Note: the PDK is modified. The flow below ran on IHP SG13G2 with a modified .lib file, in which the cells' delays, pin capacitances and power were randomly rescaled. The results are therefore not those of the original IHP SG13G2. The other PDK files (.lef, .gds, wire RC) are unchanged.

## src/rtl/matrix_transpose_seq.sv

```systemverilog
// Sequential R x C -> C x R transposer of 32-bit words, one word moved per clock.
// The result is published to A_T all at once, so the output never shows a partial transpose.
module matrix_transpose_seq #(
    parameter int ROWS = 1,
    parameter int COLS = 1
) (
    input  logic                      clk,
    input  logic                      rst_n,
    input  logic                      start,
    input  logic [32*ROWS*COLS-1:0]   A,
    output logic [32*ROWS*COLS-1:0]   A_T,
    output logic                      busy,
    output logic                      done
);
    localparam int N    = ROWS * COLS;
    localparam int MAXD = (ROWS > COLS) ? ROWS : COLS;
    localparam int CW   = $clog2(MAXD) + 1;
    localparam int IW   = (N > 1) ? $clog2(N) : 1;
    localparam logic [CW-1:0] R_LAST = CW'(ROWS - 1);
    localparam logic [CW-1:0] C_LAST = CW'(COLS - 1);

    typedef enum logic [1:0] {IDLE, COPY, FINISH} state_t;

    state_t            state, state_nxt;
    logic [CW-1:0]     r, c;
    logic [N-1:0][31:0] src, dst;
    logic [IW-1:0]     src_idx, dst_idx;
    logic              last;

    assign last    = (r == R_LAST) && (c == C_LAST);
    assign src_idx = IW'(r * COLS + c);
    assign dst_idx = IW'(c * ROWS + r);

    always_ff @(posedge clk) begin
        if (!rst_n) state <= IDLE;
        else        state <= state_nxt;
    end

    always_comb begin
        state_nxt = state;
        case (state)
            IDLE:    if (start) state_nxt = COPY;
            COPY:    if (last)  state_nxt = FINISH;
            FINISH:  state_nxt = IDLE;
            default: state_nxt = IDLE;
        endcase
    end

    always_ff @(posedge clk) begin
        if (!rst_n) begin
            r    <= '0;
            c    <= '0;
            busy <= 1'b0;
            done <= 1'b0;
            A_T  <= '0;
            src  <= '0;
            dst  <= '0;
        end else begin
            case (state)
                IDLE: begin
                    if (start) begin
                        src  <= A;
                        r    <= '0;
                        c    <= '0;
                        busy <= 1'b1;
                        done <= 1'b0;
                    end
                end
                COPY: begin
                    dst[dst_idx] <= src[src_idx];
                    // Counters park at zero after the last element instead of running past R-1.
                    if (last) begin
                        r <= '0;
                        c <= '0;
                    end else if (c == C_LAST) begin
                        c <= '0;
                        r <= r + 1'b1;
                    end else begin
                        c <= c + 1'b1;
                    end
                end
                FINISH: begin
                    A_T  <= dst;
                    busy <= 1'b0;
                    done <= 1'b1;
                end
                default: ;
            endcase
        end
    end
endmodule
```

## config.mk

```make
export PLATFORM = ihp-sg13g2
export DESIGN_NAME = matrix_transpose_seq
export DESIGN_NICKNAME = d
export VERILOG_FILES = /design/src/rtl/matrix_transpose_seq.sv
export SDC_FILE = /design/constraint.sdc
export NUM_CORES = 1
export LEC_CHECK = 0
export BUFFER_PORTS_ARGS = -buffer_cell sg13g2_buf_2
export CELL_PAD_IN_SITES_DETAIL_PLACEMENT = 1
export CELL_PAD_IN_SITES_GLOBAL_PLACEMENT = 1
export CORE_MARGIN = 17
export CORE_UTILIZATION = 42
export CTS_CLUSTER_SIZE = 7
export DETAILED_ROUTE_END_ITERATION = 6
export LIB_FILES = /design/modified/sg13g2_stdcell_typ_1p20V_25C.lib
export PLACE_DENSITY = 0.75
export SLEW_MARGIN = 10
export SYNTH_ARGS = -nofsm -noshare
export SYNTH_HDL_FRONTEND = slang
export SYNTH_SLANG_ARGS = --single-unit
```

## constraint.sdc

```tcl
create_clock -name clk -period 0.8 [get_ports clk]
set_clock_uncertainty 0.05 [all_clocks]
set_input_delay 0.16 -clock clk [delete_from_list [all_inputs] [get_ports clk]]
set_output_delay 0.16 -clock clk [all_outputs]
set_load 0.01 [all_outputs]
```

## ihp-sg13g2_excerpts/config.mk

```make
# Some lines of ihp-sg13g2/config.mk
# The design's config.mk overrides what is set with ?=.
export DONT_USE_CELLS += \
sg13g2_lgcp_1 \
sg13g2_sighold \
sg13g2_slgcp_1 \
sg13g2_dfrbp_2
export IO_PLACER_V ?= Metal2
export IO_PLACER_H ?= Metal3
export MIN_ROUTING_LAYER    ?= Metal2
export MAX_ROUTING_LAYER    ?= Metal5
```

## ihp-sg13g2_excerpts/tech.lef

```lef
# Some lines of ihp-sg13g2/lef/sg13g2_tech.lef
LAYER Metal2
  TYPE ROUTING ;
  DIRECTION VERTICAL ;
  PITCH 0.48 ;
  WIDTH 0.20 ;
END Metal2
LAYER Metal3
  TYPE ROUTING ;
  DIRECTION HORIZONTAL ;
  PITCH 0.42 ;
  WIDTH 0.20 ;
END Metal3
LAYER Metal4
  TYPE ROUTING ;
  DIRECTION VERTICAL ;
  PITCH 0.48 ;
  WIDTH 0.20 ;
END Metal4
LAYER Metal5
  TYPE ROUTING ;
  DIRECTION HORIZONTAL ;
  PITCH 0.42 ;
  WIDTH 0.20 ;
END Metal5
# Some lines of ihp-sg13g2/lef/sg13g2_stdcell.lef
SITE CoreSite
  CLASS CORE ;
  SIZE 0.48 BY 3.78 ;
END CoreSite
```

## ihp-sg13g2_excerpts/setRC.tcl

```tcl
# Some lines of ihp-sg13g2/setRC.tcl
# Resistance in kohm and capacitance in pF, per um of wire. Final timing uses extracted values instead.
set_layer_rc -layer Metal2 -resistance 2.53519E-03 -capacitance 1.69121E-04
set_layer_rc -layer Metal3 -resistance 1.54329E-03 -capacitance 1.82832E-04
set_layer_rc -layer Metal4 -resistance 6.31424E-04 -capacitance 1.66454E-04
set_layer_rc -layer Metal5 -resistance 6.84051E-04 -capacitance 8.57431E-05
set_wire_rc -signal -resistance 2.07259E-03 -capacitance 1.73072E-04
set_wire_rc -clock -resistance 2.48603E-03 -capacitance 1.44812E-04
```

## ihp-sg13g2_excerpts/modified/cells.lib

```liberty
/* modified .lib (not the original values) */
/* Excerpt of the modified library that the flow read. Cells: for some kinds of gate, the type with
   the most instances after synthesis (run 1). Some cells of the worst setup path after layout (run
   1) are included. Delay tables are given for some arcs of that path, cut to the rows and columns
   near its slews and loads. Further tables are examples, with their first few index points only.
   Everything else is left out. */
/* /design/modified/sg13g2_stdcell_typ_1p20V_25C.lib (modified) */
library (sg13g2_stdcell_typ_1p20V_25C) {
  delay_model : table_lookup;
  capacitive_load_unit (1,pf);
  leakage_power_unit : "1pW";
  time_unit : "1ns";
  voltage_unit : "1V";
  nom_voltage : 1.2;
  power_lut_template (POWER_7x7ds1) {
    variable_1 : input_transition_time;
    variable_2 : total_output_net_capacitance;
  }
  lu_table_template (TIMING_DELAY_7x7ds1) {
    variable_1 : input_net_transition;
    variable_2 : total_output_net_capacitance;
  }
  power_lut_template (passive_POWER_7x1ds1) {
    variable_1 : input_transition_time;
  }
  cell (sg13g2_a21oi_1) {
    area : 9.072;
    cell_leakage_power : 103.029;
    pin (Y) {
      direction : "output";
      function : "!((A1*A2)+B1)";
      max_capacitance : 0.3;
      timing () {
        related_pin : "A1";
        timing_sense : negative_unate;
        timing_type : combinational;
        cell_fall (TIMING_DELAY_7x7ds1) {
          index_1 ("0.0186, 0.0966");
          index_2 ("0.001, 0.0234");
          values ( \
            "0.0315898, 0.107422", \
            "0.0549061, 0.14103" \
          );
        }
      }
      internal_power () {
        related_pin : "B1";
        rise_power (POWER_7x7ds1) {
          index_1 ("0.0186, 0.0966, 0.174");
          index_2 ("0.001, 0.0234, 0.039");
          values ( \
            "0.00149925, 0.00179838, 0.00177079", \
            "0.00145951, 0.00163201, 0.00166412", \
            "0.00156246, 0.00158083, 0.00162061" \
          );
        }
      }
    }
    pin (A1) {
      direction : "input";
      capacitance : 0.00274267;
      rise_capacitance : 0.00271719;
      fall_capacitance : 0.00276815;
    }
    pin (A2) {
      direction : "input";
      capacitance : 0.00277504;
      rise_capacitance : 0.0028172;
      fall_capacitance : 0.00273288;
    }
    pin (B1) {
      direction : "input";
      capacitance : 0.00261924;
      rise_capacitance : 0.00268341;
      fall_capacitance : 0.00255509;
    }
  }
  cell (sg13g2_and2_1) {
    area : 9.072;
    cell_leakage_power : 166.508;
    pin (X) {
      direction : "output";
      function : "(A*B)";
      max_capacitance : 0.3;
      timing () {
        related_pin : "A";
        timing_sense : positive_unate;
        timing_type : combinational;
        cell_rise (TIMING_DELAY_7x7ds1) {
          index_1 ("0.0186, 0.0966");
          index_2 ("0.001, 0.0234");
          values ( \
            "0.0543639, 0.110767", \
            "0.0807595, 0.137961" \
          );
        }
      }
      internal_power () {
        related_pin : "B";
        rise_power (POWER_7x7ds1) {
          index_1 ("0.0186, 0.0966, 0.174");
          index_2 ("0.001, 0.0234, 0.039");
          values ( \
            "0.00778735, 0.00818844, 0.00819078", \
            "0.00754167, 0.00790071, 0.00799671", \
            "0.00749691, 0.0077962, 0.00783085" \
          );
        }
      }
    }
    pin (A) {
      direction : "input";
      capacitance : 0.0032799;
      rise_capacitance : 0.00328224;
      fall_capacitance : 0.00327755;
    }
    pin (B) {
      direction : "input";
      capacitance : 0.00327159;
      rise_capacitance : 0.00334045;
      fall_capacitance : 0.00320273;
    }
  }
  cell (sg13g2_buf_16) {
    area : 45.36;
    pin (X) {
      direction : "output";
      function : "A";
      max_capacitance : 4.8;
      timing () {
        related_pin : "A";
        timing_sense : positive_unate;
        timing_type : combinational;
        cell_rise (TIMING_DELAY_7x7ds1) {
          index_1 ("0.0186, 0.0966");
          index_2 ("0.001, 0.3744");
          values ( \
            "0.0621263, 0.144236", \
            "0.103907, 0.187341" \
          );
        }
      }
    }
    pin (A) {
      direction : "input";
      capacitance : 0.0156859;
      rise_capacitance : 0.0159489;
      fall_capacitance : 0.0154229;
    }
  }
  cell (sg13g2_buf_8) {
    area : 23.5872;
    cell_leakage_power : 852.009;
    pin (X) {
      direction : "output";
      function : "A";
      max_capacitance : 2.4;
      timing () {
        related_pin : "A";
        timing_sense : positive_unate;
        timing_type : combinational;
        cell_rise (TIMING_DELAY_7x7ds1) {
          index_1 ("0.0186, 0.0966, 0.174");
          index_2 ("0.001, 0.1872, 0.312");
          values ( \
            "0.0620161, 0.142869, 0.191562", \
            "0.103983, 0.186141, 0.234668", \
            "0.131286, 0.215624, 0.264047" \
          );
        }
      }
    }
    pin (A) {
      direction : "input";
      capacitance : 0.00788052;
      rise_capacitance : 0.00801214;
      fall_capacitance : 0.0077489;
    }
  }
  cell (sg13g2_dfrbpq_1) {
    area : 48.9888;
    cell_leakage_power : 500.306;
    pin (Q) {
      direction : "output";
      function : "IQ";
      max_capacitance : 0.3;
      timing () {
        related_pin : "CLK";
        timing_sense : non_unate;
        timing_type : rising_edge;
        cell_rise (TIMING_DELAY_7x7ds1) {
          index_1 ("0.0186, 0.0966");
          index_2 ("0.001, 0.0234");
          values ( \
            "0.106292, 0.150658", \
            "0.13184, 0.176597" \
          );
        }
      }
    }
    pin (CLK) {
      direction : "input";
      capacitance : 0.0034344;
      rise_capacitance : 0.00368199;
      fall_capacitance : 0.00314555;
      internal_power () {
        rise_power (passive_POWER_7x1ds1) {
          index_1 ("0.0186, 0.0966");
          values ( \
            "0.0117096, 0.0113001" \
          );
        }
      }
    }
    pin (D) {
      direction : "input";
      capacitance : 0.00176033;
      rise_capacitance : 0.00174782;
      fall_capacitance : 0.00177285;
    }
    pin (RESET_B) {
      direction : "input";
      capacitance : 0.00630746;
      rise_capacitance : 0.00631977;
      fall_capacitance : 0.00629719;
    }
    ff (IQ,IQN) {
      clear : "RESET_B'";
      clocked_on : "CLK";
      next_state : "D";
    }
  }
  cell (sg13g2_inv_1) {
    area : 5.4432;
    cell_leakage_power : 68.0435;
    pin (Y) {
      direction : "output";
      function : "!(A)";
      max_capacitance : 0.3;
      timing () {
        related_pin : "A";
        timing_sense : negative_unate;
        timing_type : combinational;
        cell_rise (TIMING_DELAY_7x7ds1) {
          index_1 ("0.0186, 0.0966, 0.174");
          index_2 ("0.001, 0.0234");
          values ( \
            "0.013984, 0.0577299", \
            "0.0270867, 0.0866177", \
            "0.0336323, 0.1095" \
          );
        }
      }
    }
    pin (A) {
      direction : "input";
      capacitance : 0.0029248;
      rise_capacitance : 0.00297758;
      fall_capacitance : 0.00287202;
    }
  }
  cell (sg13g2_mux2_1) {
    area : 18.144;
    cell_leakage_power : 248.802;
    pin (X) {
      direction : "output";
      function : "(!S*A0)+(S*A1)";
      max_capacitance : 0.3;
      timing () {
        related_pin : "A0";
        timing_sense : positive_unate;
        timing_type : combinational;
        cell_rise (TIMING_DELAY_7x7ds1) {
          index_1 ("0.0186, 0.0966");
          index_2 ("0.001, 0.0234");
          values ( \
            "0.0521009, 0.0986729", \
            "0.0755211, 0.122313" \
          );
        }
      }
    }
    pin (A0) {
      direction : "input";
      capacitance : 0.00266933;
      rise_capacitance : 0.00271009;
      fall_capacitance : 0.00262856;
    }
    pin (A1) {
      direction : "input";
      capacitance : 0.00276923;
      rise_capacitance : 0.00280982;
      fall_capacitance : 0.00272863;
    }
    pin (S) {
      direction : "input";
      capacitance : 0.0048483;
      rise_capacitance : 0.00489273;
      fall_capacitance : 0.00480387;
    }
  }
  cell (sg13g2_nand2b_1) {
    area : 9.072;
    cell_leakage_power : 225.082;
    pin (Y) {
      direction : "output";
      function : "!(!A_N*B)";
      max_capacitance : 0.3;
      timing () {
        related_pin : "A_N";
        timing_sense : positive_unate;
        timing_type : combinational;
        cell_rise (TIMING_DELAY_7x7ds1) {
          index_1 ("0.0186, 0.0966");
          index_2 ("0.001, 0.0234, 0.039");
          values ( \
            "0.0593825, 0.134022, 0.183636", \
            "0.0974029, 0.172693, 0.22252" \
          );
        }
      }
    }
    pin (A_N) {
      direction : "input";
      capacitance : 0.00291483;
      rise_capacitance : 0.00295373;
      fall_capacitance : 0.00287594;
    }
    pin (B) {
      direction : "input";
      capacitance : 0.00393298;
      rise_capacitance : 0.00408682;
      fall_capacitance : 0.00377915;
    }
  }
  cell (sg13g2_nor2b_2) {
    area : 12.7008;
    cell_leakage_power : 214.65;
    pin (Y) {
      direction : "output";
      function : "!(A+!B_N)";
      max_capacitance : 0.6;
      timing () {
        related_pin : "B_N";
        timing_sense : positive_unate;
        timing_type : combinational;
        cell_rise (TIMING_DELAY_7x7ds1) {
          index_1 ("0.0186, 0.0966");
          index_2 ("0.001, 0.0468");
          values ( \
            "0.0785573, 0.213982", \
            "0.116584, 0.252127" \
          );
        }
      }
    }
    pin (A) {
      direction : "input";
      capacitance : 0.00538807;
      rise_capacitance : 0.00553658;
      fall_capacitance : 0.00523956;
    }
    pin (B_N) {
      direction : "input";
      capacitance : 0.00254645;
      rise_capacitance : 0.00258877;
      fall_capacitance : 0.00250412;
    }
  }
  cell (sg13g2_tiehi) {
    area : 7.2576;
    cell_leakage_power : 67.3567;
    pin (L_HI) {
      direction : "output";
      function : "1";
    }
  }
}
```

# results with the modified .lib
Word-level counts from Yosys, hierarchy flattened
Cells that the tools add are included.

Input bits: 35. Logic and storage cells: 46. Bits in registers: 102.

Mux-type cells: 16. Reduce and logical (&&, ||, !) cells: 10. $add $sub $neg: 3. Order comparisons: 2. Bitwise gates (word level): 2. Equality and inequality tests: 5.

Operators by type and width (count): $mux 32 (2); $bwmux 32 (1); $pmux 1 s2 (4); $reduce_and 2->1 (4); $mux 1 (6); $mux 2 (2); $ne 2x2->1 const B (2); $pmux 2 s2 (1); $reduce_bool 2->1 (2); $ne 3x3->1 const B (1); $reduce_and 3->1 (1); $add 1x1->1 const B (2); $eq 2x1->1 const B (1); $eq 2x2->1 const B (1); $logic_and 1x1->1 (2); $logic_not 2->1 (1); $not 1->1 (2); $add 1x1->1 (1); $ge 1x1->1 const B (1); $lt 1x1->1 const B (1).

Logic depth before layout (Yosys ltp)
Gate-level depths: netlist (run 1).

Depth in word-level cells: 5. Gate-level depth with buffers: 5. Depth with buffers taken out: 3.

Worst setup path before layout (run 1)
OpenSTA, ideal clock, no wires.

Path kind: reg2reg. Start point: register state[0]. End point: register src[0] (netlist bit). Setup time: 0.080 ns. Path slack: 0.025 ns. Cell stages (with the launch flop): 5. Required time: 0.670 ns. Data arrival time: 0.645 ns. Period minus slack after synthesis: 0.775 ns. Path through: dfrbpq_1 > nand2b_2 > nor2_2 > buf_8 > mux2_1.

Longest elaborated chain between the ends: 2.

RTL lines: start: declaration (line 24) `state_t state, state_nxt;`; start signal: assignment (line 36) `else state <= state_nxt;`; $logic_not 2->1 (line 59) `case (state)`; $reduce_and 2->1 (no source line); end signal: assignment (line 56) `src <= '0;`; end signal: assignment (line 62) `src <= A;`; end: declaration (line 26) `logic [N-1:0][31:0] src, dst;`.

Every way passes these cells. A chain may end at the register's enable or synchronous reset.

Final worst setup path (run 1)
Start point: register state[1]. End point: register A_T[29].

Longest elaborated chain between the ends: 1.

RTL lines: $eq 2x2->1 (line 59); end signal: assignment (line 83) `A_T <= dst;`; end: declaration (line 11) `output logic [32*ROWS*COLS-1:0] A_T,`.

Every way passes these cells.

Cells and area after synthesis (run 1), for the excerpt's cell types
Instances and area: dfrbpq_1 (count 100, area of all instances 4898.9 µm²); a21oi_1 (count 65, area of all instances 589.7 µm²); and2_1 (count 65, area of all instances 589.7 µm²); nand2b_1 (count 64, area of all instances 580.6 µm²); mux2_1 (count 30, area of all instances 544.3 µm²); buf_8 (count 13, area of all instances 306.6 µm²); nor2b_2 (count 2, area of all instances 25.4 µm²); tiehi (count 1, area of all instances 7.3 µm²); inv_1 (count 1, area of all instances 5.4 µm²); types not in the excerpt (10) (count 90, area of all instances 709.4 µm²); total (count 431, area of all instances 8257.3 µm²).

Slew, load and delay along the final worst setup path (run 1)
Loads are pin plus wire capacitance. Wire resistance can move a delay away from a plain table lookup.

Path kind: reg2reg. Clock arrival at the launching flip-flop: 0.3239 ns.

Arc by arc: dfrbpq_1 (pins CLK to Q, edges rise to rise, wire delay to the input 0.0000 ns, input slew 0.0358 ns, fanout 3, load 0.0191 pF, arc delay 0.1477 ns); nor2b_2 (pins B_N to Y, edges rise to rise, wire delay to the input 0.0002 ns, input slew 0.0580 ns, fanout 4, load 0.0309 pF, arc delay 0.1860 ns); buf_8 (pins A to X, edges rise to rise, wire delay to the input 0.0006 ns, input slew 0.1408 ns, fanout 7, load 0.1204 pF, arc delay 0.1712 ns); buf_16 (pins A to X, edges rise to rise, wire delay to the input 0.0044 ns, input slew 0.0830 ns, fanout 4, load 0.0303 pF, arc delay 0.1031 ns); nand2b_1 (pins A_N to Y, edges rise to rise, wire delay to the input 0.0001 ns, input slew 0.0269 ns, fanout 1, load 0.0086 pF, arc delay 0.0889 ns); a21oi_1 (pins A1 to Y, edges rise to fall, wire delay to the input 0.0001 ns, input slew 0.0552 ns, fanout 1, load 0.0088 pF, arc delay 0.0706 ns).

Data arrival time: 1.0969 ns. Required time: 0.9943 ns. Path slack: -0.1026 ns.

# results with the modified .lib
==> results of run 1 <==
sequential cells by signal, indices dropped and copies added (netlist names):
signal,flops
A_T,32
state,2
src,32
done,1
busy,1
dst,32
layout make-up:
| type | count | area, um2 | share of cell area, % |
|---|---|---|---|
| Sequential cell | 100 | 4930 | 37.5 |
| Timing Repair Buffer | 174 | 3400 | 25.9 |
| Multi-Input combinational cell | 298 | 3160 | 24.0 |
| Clock buffer | 29 | 924 | 7.02 |
| Tie cell | 100 | 726 | 5.52 |
| Inverter | 1 | 5.44 | 0.0414 |
stage by stage:
stage / power, W / setup WS, ps / instances / area, um2 / TNS [ps]
finish: 0.0131 / -103 / 702 / 13100 / -4470
global route: 0.0134 / -148 / 702 / 13100 / -8240
detailed placement: 0.00820 / -82.6 / 633 / 10200 / -3000
CTS: 0.0128 / -69.3 / 694 / 12100 / -2290
floorplan: 0.00792 / 24.8 / 530 / 8980 / 0
global placement: 0.00818 / -17.4 / 633 / 10200 / -185
cell usage in the layout, fill, tap and decap left out, types with 2 or more instances in the layout:
cell type / n
a21oi_1: 48
a21oi_2: 17
and2_1: 65
buf_1: 12
buf_16: 41
buf_2: 56
buf_4: 14
buf_8: 50
dfrbpq_1: 81
dfrbpq_2: 19
dlygate4sd3_1: 30
mux2_1: 30
mux2_2: 2
nand2_1: 22
nand2_2: 42
nand2b_1: 62
nand2b_2: 3
nor2b_2: 2
tiehi: 100
what timing repair did:
item	4_1_cts	5_1_grt
setup endpoints to repair	88	111
setup buffers	6	5
resized for setup	39	119
pin swaps	26	32
hold buffers	26	4
hold endpoints to repair	26	4
worst max path at each step:
stage	startpoint	end	slack (ps)	depth (start not counted)
4_1_cts	state[0]	src[15]	-70	6
3_5_place_dp	state[0]	dst[9]	-80	5
2_1_floorplan	state[0]	src[0]	20	4
6_report	state[1]	A_T[29]	-100	5
5_1_grt	state[1]	A_T[29]	-150	5
3_3_place_gp	state[0]	dst[17]	-20	5
routing by layer:
metal | vias to the layer above | GRT usage (%) | part of all wire, % | wire [um]
Metal1 | 1917 | - | - | -
Metal2 | 1766 | 21.2 | 62 | 12600
Metal3 | 49 | 11.0 | 37 | 7500
Metal4 | 0 | 0 | 1.3 | 274
Metal5 | - | 0 | 0 | 0
power breakdown:
group	total [W]	switching, W	internal (W)
combinational	0.00106	0.000456	0.000609
clock	0.00459	0.00173	0.00287
sequential	0.00746	0.0000846	0.00737
total	0.0131	0.00227	0.0108
logic make-up (layout without fill, tap and decap cells):
group,after synthesis,count (layout),share of synthesized area [%]
other,1,100,0.0879
buffers and inverters,32,204,5.54
DFF,100,100,59.3
and+or+nand+nor,201,201,20.8
muxes,32,32,7.08
AOI/OAI and AO/OA,65,65,7.14
worst min-delay path, stage by stage:
cell and delay (ps):
buf_2 80, and2_1 60, mux2_1 70
==> reports/qor.yml, run 1 <==
drv_fanout: 1
maxCapViolCount: 0
max_freq_ghz: 1.11
setup_viol: 91
fin_hold_ws_ps: 19.7
synth.area.top_cells: "dfrbpq_1 (59%), a21oi_1 (7.1%), and2_1 (7.1%), nand2b_1 (7.0%), mux2_1 (6.6%)"
layout-drive-gt1-share_pct: 35.3
ys_types: 19
hold_viol: 0
fin_crit_ps: 903
netlist.area_leader.share_pct: 59.3
vias: 3732
ys_warn_count: 1
postSynthCellCount: 431
wl_um: 20300
yosysMostFrequentCell: "dfrbpq_1"
syn_area_um2: 8260
cts_buffer_depth: 2
vdd_drop_max_mv: 8.21
cts_tree: "done"
yosys-top-cells-count: "dfrbpq_1 (100), a21oi_1 (65), and2_1 (65)"
first_pass_iters: 4
reg2reg_to: "A_T[29]"
ios: 69
gp_congestion: 0.485
final_net_count: 727
post-route-util_pct: 69.2
drt_iter0_drc: 177
slew_violations: 0
clock_sinks: 100
area_growth_pct: 59.2
leakagePower_nw: 506
antenna_found_initial: 0
drc: 0
fin_crit_sh_pct: 113
timing.rr.start: "state[1]"
core_region_area_um2: 19000
cp_max_fo: 7
dp_hpwl_um: 11500
critical_path_buf_inv_count: 2
syn_avg_cell_area_um2: 19.2
cp_cell_sequence: "nor2b_2, buf_8, buf_16, nand2b_1, a21oi_1"
synth_ff_type: "dfrbpq_1"
viasPerCell: 5.32
grt_overflow: 0
clkSlewWorstSetupHoldPaths_ps: 40
required_ps: 990
antenna_left: 0
row_count: 36
start_kind: "register"
ys_seq_area_share_pct: 59.3
clk_latency_ps: 330
die_area_um2: 30400
rrSetupSlack_ps: -100
hp-start: "A[21]"
synth_top_area_cell: "dfrbpq_1"
port_buffers: 68
worstHoldEndpoint: "src[21]"
slew_headroom_pct: 92.8
grt_pass1_wl_um: 26600
rsz0062_at_grt: "yes"
fin_ws_ps: -103
grt_start_max_net_pins: 17
p_per_area_nw_per_um2: 998
root_buffer: "buf_8"
die_w_um: 174
chipHeight_um: 174
violations: "max-fanout violations, negative setup slack"
grt_pass1_vias: 3950
path_delay_family: "simple AND/OR/NAND/NOR gates"
crit_slowest_cell: "nor2b_2"
synth_seq_cells: 100
cp_slowest_stage_delay_ps: 190
num_antenna_cells: 0
tap_cells: 0
whs_path_depth: 3
worstHoldPathType: "in2reg"
fill_cells: 1077
start_util_pct: 43.4
cts_made_buffers: 17
wire_per_inst_um: 29.0
end_kind: "register"
status: "finished, violations left"
worst_r2r_path_depth: 5
crit_arrival_ps: 1100
htreeDepth: 4
tightest_slew_ps: 181
grt_use_total_pct: 7.75
critPathKind: "reg2reg"
No activity file was read; power rests on OpenSTA's default activity.
==> inputs of run 2 (changes only) <==
--- a/config.mk
+++ b/config.mk
@@ -9,11 +9,13 @@
 export CELL_PAD_IN_SITES_DETAIL_PLACEMENT = 1
 export CELL_PAD_IN_SITES_GLOBAL_PLACEMENT = 1
 export CORE_MARGIN = 17
-export CORE_UTILIZATION = 42
+export CORE_UTILIZATION = 43
+export CTS_BUF_LIST = sg13g2_buf_4
 export CTS_CLUSTER_SIZE = 7
 export DETAILED_ROUTE_END_ITERATION = 6
 export LIB_FILES = /design/modified/sg13g2_stdcell_typ_1p20V_25C.lib
-export PLACE_DENSITY = 0.75
+export PLACE_DENSITY = 0.76
+export SETUP_SLACK_MARGIN = 0.4
 export SLEW_MARGIN = 10
 export SYNTH_ARGS = -nofsm -noshare
 export SYNTH_HDL_FRONTEND = slang
# results with the modified .lib
==> run 2 against run 1 <==
The flow finishes with violations (negative hold slack, max-fanout violations, negative setup slack). Critical path depth unchanged. Power shrank 18%. Flip-flop and latch count unchanged. Setup slack hardly changed. Clock power decreased by 49%. Combinational power decreased by 12%. Final cell count is 1.0% higher. Worst hold slack worse by 49 ps. Register-to-register slack is essentially flat. Via count shrank 6.3%. Core utilization decreased by 2.3 points. Critical endpoint is now A_T[7]. Largest power group unchanged. Highest routed layer unchanged.
==> reports/qor.yml, run 2 (same netlist as run 1, synthesis figures left out) <==
start_util_pct: 43.9  # +0.45 points
gp_congestion: 0.479  # -1.2%
fin_hold_ws_ps: -29.4  # -49.2 ps
drt_iter0_drc: 143  # -19%
tightest_slew_ps: 153  # -28.3 ps
crit_slowest_cell: "nor2b_2"
final_cell_mix: "tiehi (100), buf_8 (69), dfrbpq_1 (67), and2_1 (65), nand2b_1 (63)"
grt_start_max_net_pins: 17  # unchanged
worst_r2r_path_depth: 5  # unchanged
chipHeight_um: 173  # -0.94%
viasPerCell: 4.93  # -7.2%
fin_ws_ps: -102  # +0.273 ps
row_count: 36  # unchanged
grt.busiest_layer: "Metal2"
vdd_drop_max_mv: 17.9  # +120%
drc: 0  # unchanged
port_buffers: 68  # unchanged
htreeDepth: 4  # unchanged
cts_tree: "done"
critPathKind: "reg2reg"
final_area_um2: 12600  # -4.3%
reg2reg_to: "A_T[7]"
first_pass_iters: 4  # unchanged
leakagePower_nw: 505  # -0.21%
die_w_um: 173  # -0.94%
required_ps: 1010  # +20 ps
cp_slowest_stage_delay_ps: 180  # about the same
clock_sinks: 100  # unchanged
multi_input_area_um2: 3260  # +3.4%
fin_crit_ps: 902  # -0.273 ps
antenna_left: 0  # unchanged
dp_hpwl_um: 10800  # -5.7%
die_area_um2: 29800  # -1.9%
start_kind: "register"
area_growth_pct: 52.4
num_antenna_cells: 0  # unchanged
maxCapViolCount: 0  # unchanged
grt_pass1_vias: 3915  # -0.89%
cts_buffer_depth: 2  # unchanged
cts_made_buffers: 17  # unchanged
max_freq_ghz: 1.11  # about the same
layout-drive-gt1-share_pct: 40.8  # +5.4 points
grt_use_total_pct: 7.91  # +0.16 points
slew_headroom_pct: 93.9  # +1.1 points
final_net_count: 731  # +0.55%
setup_viol: 94  # +3.3%
worstHoldPathType: "in2reg"
grt_util_metal4_pct: 0  # unchanged
setup_tns_ps: -2720  # +1750 ps
post-route-util_pct: 66.9  # -2.3 points
core_region_area_um2: 18800  # -1.0%
status: "finished, violations left"
grt_pass1_wl_um: 26300  # -1.1%
p_per_area_nw_per_um2: 850  # -15%
wl_um: 17600  # -13%
ios: 69  # unchanged
rsz0062_at_grt: "yes"
wire_per_inst_um: 24.9  # -14%
crit_arrival_ps: 1110  # about the same
fill_cells: 1120  # +4.0%
grt_use_metal3_pct: 11.1  # +0.067 points
timing.rr.start: "state[1]"
drv_fanout: 1  # unchanged
tap_cells: 0  # unchanged
root_buffer: "buf_4"
crit_start: "state[1]"
antenna_found_initial: 0  # unchanged
cp_cell_sequence: "nor2b_2, buf_8, buf_16, nand2b_1, a21oi_1"
hold_viol: 32  # +32
worstSetupEndpoint: "A_T[7]"
clk_latency_ps: 340  # about the same
grt_overflow: 0  # unchanged
clkSlewWorstSetupHoldPaths_ps: 70  # +30 ps
end_kind: "register"
slew_violations: 0  # unchanged
fin_crit_sh_pct: 113  # about the same
mostFrequentLayoutCell: "tiehi"
rrSetupSlack_ps: -100  # about the same
seqCellArea_um2: 4960  # +0.52%
violations: "negative hold slack, max-fanout violations, negative setup slack"
dpl-instance-area_um2: 10400  # +1.6%
vias: 3498  # -6.3%
cp_max_fo: 7  # unchanged
use_metal2_pct: 21.7  # +0.53 points
top_regs: "A_T x32, dst x32, src x32"
## run 2: cell count changes in the layout (fill, tap and decap cells not counted), sizes merged
cell | before | now
dlygate4sd3 | 30 | 0
buf | 173 | 207
inv | 1 | 4
## run 2: worst min path at each step
| stage | slack, ps | cells after the start | startpoint | endpoint |
|---|---|---|---|---|
| 6_report | -30 | 3 | A[5] | src[5] |
| 5_1_grt | -80 | 3 | A[24] | src[24] |
| 4_1_cts | -50 | 3 | A[6] | src[6] |
| 3_5_place_dp | 160 | 2 | src[22] | dst[22] |
| 3_3_place_gp | 160 | 2 | src[22] | dst[22] |
| 2_1_floorplan | 140 | 1 | state[1] | state[0] |
## run 2: critical path: cells and delay by family (launching register included)
family | cells | cell delay, ps
simple gates | 2 | 290
buf+inv | 2 | 260
compound gates | 1 | 80
flops | 1 | 140
## run 2: stage by stage
stage                     std cells  setup WS, ps  total power, W
after floorplan                 530          24.8         0.00801
after global placement          631         -50.1         0.00820
after detailed placement        631         -61.2         0.00822
after CTS                       699         -38.3          0.0106
after global routing            709          -156          0.0110
final                           709          -102          0.0107
## run 2: power breakdown
part           switching [W]  total, W  internal, W
logic               0.000407  0.000932     0.000524
clock network        0.00128   0.00236      0.00108
registers          0.0000818   0.00741      0.00733
total                0.00177    0.0107      0.00893
## run 2: repair_timing
action | in CTS | in global routing
setup endpoints to repair | 134 | 134
setup buffers | 36 | 10
endpoints found under the hold margin | 32 | 32
pin swaps | 22 | 20
gates resized for setup | 118 | 48
## run 2: layer usage
layer	routed length [um]	up-vias
Metal5	0	-
Metal4	137	0
Metal3	6330	24
Metal2	11200	1546
Metal1	-	1928
## run 2: final cells by class
class / instances / share of cell area (%)
inverter: 1 / 0.0433
sequential: 100 / 39.4
timing repair buffer: 178 / 25.4
tie: 100 / 5.77
clock inverter: 3 / 0.130
clock buffer: 29 / 3.34
multi-input combinational: 298 / 25.9
==> inputs of run 3 (changes only) <==
--- a/config.mk
+++ b/config.mk
@@ -5,7 +5,9 @@
 export SDC_FILE = /design/constraint.sdc
 export NUM_CORES = 1
 export LEC_CHECK = 0
+export ABC_AREA = 1
 export BUFFER_PORTS_ARGS = -buffer_cell sg13g2_buf_2
+export CAP_MARGIN = 20
 export CELL_PAD_IN_SITES_DETAIL_PLACEMENT = 1
 export CELL_PAD_IN_SITES_GLOBAL_PLACEMENT = 1
 export CORE_MARGIN = 17
@@ -14,7 +16,7 @@
 export CTS_CLUSTER_SIZE = 7
 export DETAILED_ROUTE_END_ITERATION = 6
 export LIB_FILES = /design/modified/sg13g2_stdcell_typ_1p20V_25C.lib
-export PLACE_DENSITY = 0.76
+export PLACE_DENSITY = 0.77
 export SETUP_SLACK_MARGIN = 0.4
 export SLEW_MARGIN = 10
 export SYNTH_ARGS = -nofsm -noshare
# results with the modified .lib
==> run 3 against run 2 <==
The run still ends with negative hold slack, max-fanout violations, negative setup slack unresolved. Clock-buffer cell count unchanged. Clock power hardly changed. Area after synthesis increased by 5.4%. Critical path depth is 1 higher. Sequential share of layout area fell by 1.3 points. Die area is 4.4% higher. Flip-flop and latch count is the same. Global-route usage is 0.30 points higher. Core utilization decreased by 1.2 points. Critical path type unchanged. Critical endpoint is now src[21]. Largest power group unchanged.
==> reports/qor.yml, run 3 <==
max_freq_ghz: 1.17  # +5.4%
grt_pass1_vias: 4216  # +7.7%
cp_max_fo: 8  # +1
setup_viol: 36  # -62%
yosysMostFrequentCell: "nor2_1"
required_ps: 1000  # about the same
htreeDepth: 4  # unchanged
dp_hpwl_um: 13300  # +23%
dp_cells: 712  # +13%
core_region_area_um2: 19800  # +5.3%
port_buffers: 68  # unchanged
end_kind: "register"
cts_buffer_depth: 2  # unchanged
start_kind: "register"
netlist.area_leader.share_pct: 56.3  # -3.1 points
leakagePower_nw: 520  # +3.0%
critPathKind: "reg2reg"
gp_congestion: 0.488  # +1.9%
final_cell_mix: "tiehi (100), nor2_2 (88), inv_1 (66), buf_8 (66), dfrbpq_1 (65)"
wire_per_inst_um: 25.1  # +0.84%
fin_hold_ws_ps: -60.4  # -31.0 ps
post-place-ws_ps: -50.5  # +10.7 ps
crit_arrival_ps: 1050  # -60 ps
slew_headroom_pct: 93.5  # -0.42 points
fin_crit_sh_pct: 107  # -5.8 points
drv_fanout: 1  # unchanged
drc: 0  # unchanged
top_regs: "A_T x32, dst x32, src x32"
clkSlewWorstSetupHoldPaths_ps: 70  # about the same
vias: 4010  # +15%
antenna_left: 0  # unchanged
die_area_um2: 31100  # +4.4%
maxCapViolCount: 0  # unchanged
slew_violations: 0  # unchanged
layout-drive-gt1-share_pct: 46.3  # +5.5 points
tightest_slew_ps: 163  # +10.6 ps
wl_um: 19700  # +12%
viasPerCell: 5.10  # +3.4%
synth_seq_cells: 100  # unchanged
clock_sinks: 100  # unchanged
ys_warn_count: 1  # unchanged
status: "finished, violations left"
root_buffer: "buf_4"
synth_top_area_cell: "dfrbpq_1"
fin_ws_ps: -56.2  # +46.2 ps
cts_tree: "done"
grt_pass1_wl_um: 29100  # +11%
num_antenna_cells: 0  # unchanged
start_util_pct: 44.0  # +0.072 points
worstHoldPathType: "in2reg"
vdd_drop_max_mv: 10.8  # -40%
ys_seq_area_share_pct: 56.3  # -3.1 points
final_net_count: 811  # +11%
p_per_area_nw_per_um2: 871  # +2.5%
rsz0062_at_grt: "yes"
fin_crit_ps: 856  # -46.2 ps
chipHeight_um: 176  # +2.2%
tap_cells: 0  # unchanged
synth_ff_type: "dfrbpq_1"
yosys-top-cells-count: "nor2_1 (124), dfrbpq_1 (100), inv_1 (67)"
row_count: 37  # +2.8%
mostFrequentLayoutCell: "tiehi"
hold_viol: 30  # -6.3%
ios: 69  # unchanged
ys_types: 18  # -1
stdcell_count: 786  # +11%
clk_latency_ps: 330  # about the same
grt_start_max_net_pins: 17  # unchanged
syn_avg_cell_area_um2: 17.1  # -11%
postSynthCellCount: 509  # +18%
area_growth_pct: 49.5
first_pass_iters: 4  # unchanged
drt_iter0_drc: 210  # +47%
die_w_um: 176  # +2.2%
violations: "negative hold slack, max-fanout violations, negative setup slack"
setup_tns_ps: -766  # +1950 ps
grt_overflow: 0  # unchanged
antenna_found_initial: 0  # unchanged
syn_area_um2: 8710  # +5.4%
post-route-util_pct: 65.7  # -1.2 points
cts_made_buffers: 17  # unchanged
synth.area.top_cells: "dfrbpq_1 (56%), nor2_1 (10%), a21oi_1 (6.9%), nor3_2 (6.8%), buf_8 (5.4%)"
grt_use_total_pct: 8.21  # +0.30 points
## run 3: cell count changes in the layout (fill, tap and decap cells not counted), moves of 15 or more
cell	delta
nand2b_1	-63
inv_1	+62
a21oi_2	-15
a21oi_1	+16
nor2_1	+44
nand3_1	+32
mux2_1	-30
nor3_2	+59
and2_1	-62
nor2_2	+86
nand2_2	-61
## run 3: stage by stage
stage | cell area [um2] | power [W]
CTS | 12600 | 0.0112
detailed placement | 10600 | 0.00864
global placement | 10600 | 0.00859
global route | 13000 | 0.0117
floorplan | 9710 | 0.00833
finish | 13000 | 0.0113
## run 3: layout make-up
class,instances,area (um2)
tie cells,100,726
flip-flops and latches,100,4960
inverters,72,437
repair buffers,186,3190
fillers,1229,6790
clock buffers,29,421
multi-input cells,299,3280
## run 3: logic make-up after synthesis
group	count (synthesis)	share of synthesized area (%)
compound gates	68	7.11
flops	100	56.3
buf+inv	109	11.9
simple gates	231	24.7
other cells	1	0.0834
## run 3: repair_timing
action,4_1_cts,5_1_grt
endpoints found under the setup margin,134,134
resized for setup,179,32
pin swaps,49,35
setup buffers,28,17
endpoints found under the hold margin,32,32
## run 3: power by group
part	switching, W	internal (W)	total (W)
Combinational	0.000681	0.000640	0.00132
Clock	0.00131	0.00107	0.00237
Sequential	0.000138	0.00751	0.00765
Total	0.00213	0.00922	0.0113
## run 3: path summary, 6_finish.rpt
check	startpoint	endpoint	slack [ps]	cells after the start
hold reg to reg	dst[19]	A_T[19]	190	2
setup / recovery	state[1]	src[21]	-60	6
hold / removal	A[28]	src[28]	-60	3
setup reg to reg	state[1]	src[21]	-60	6
## run 3: worst max-delay path, stage by stage (launching register included)
cell and delay, ps:
dfrbpq_2 160, nor2_2 120, buf_8 140, buf_8 90, buf_16 70, nand3_1 70
a21oi_1 70
## run 3: layer usage
metal | share of wire, % | routed length, um | track usage, % | vias up
Metal4 | 1.1 | 210 | 0 | 2
Metal3 | 35 | 6970 | 10.8 | 43
Metal5 | 0.0051 | 1 | 0 | -
Metal2 | 64 | 12500 | 23.5 | 1823
Metal1 | - | - | - | 2142
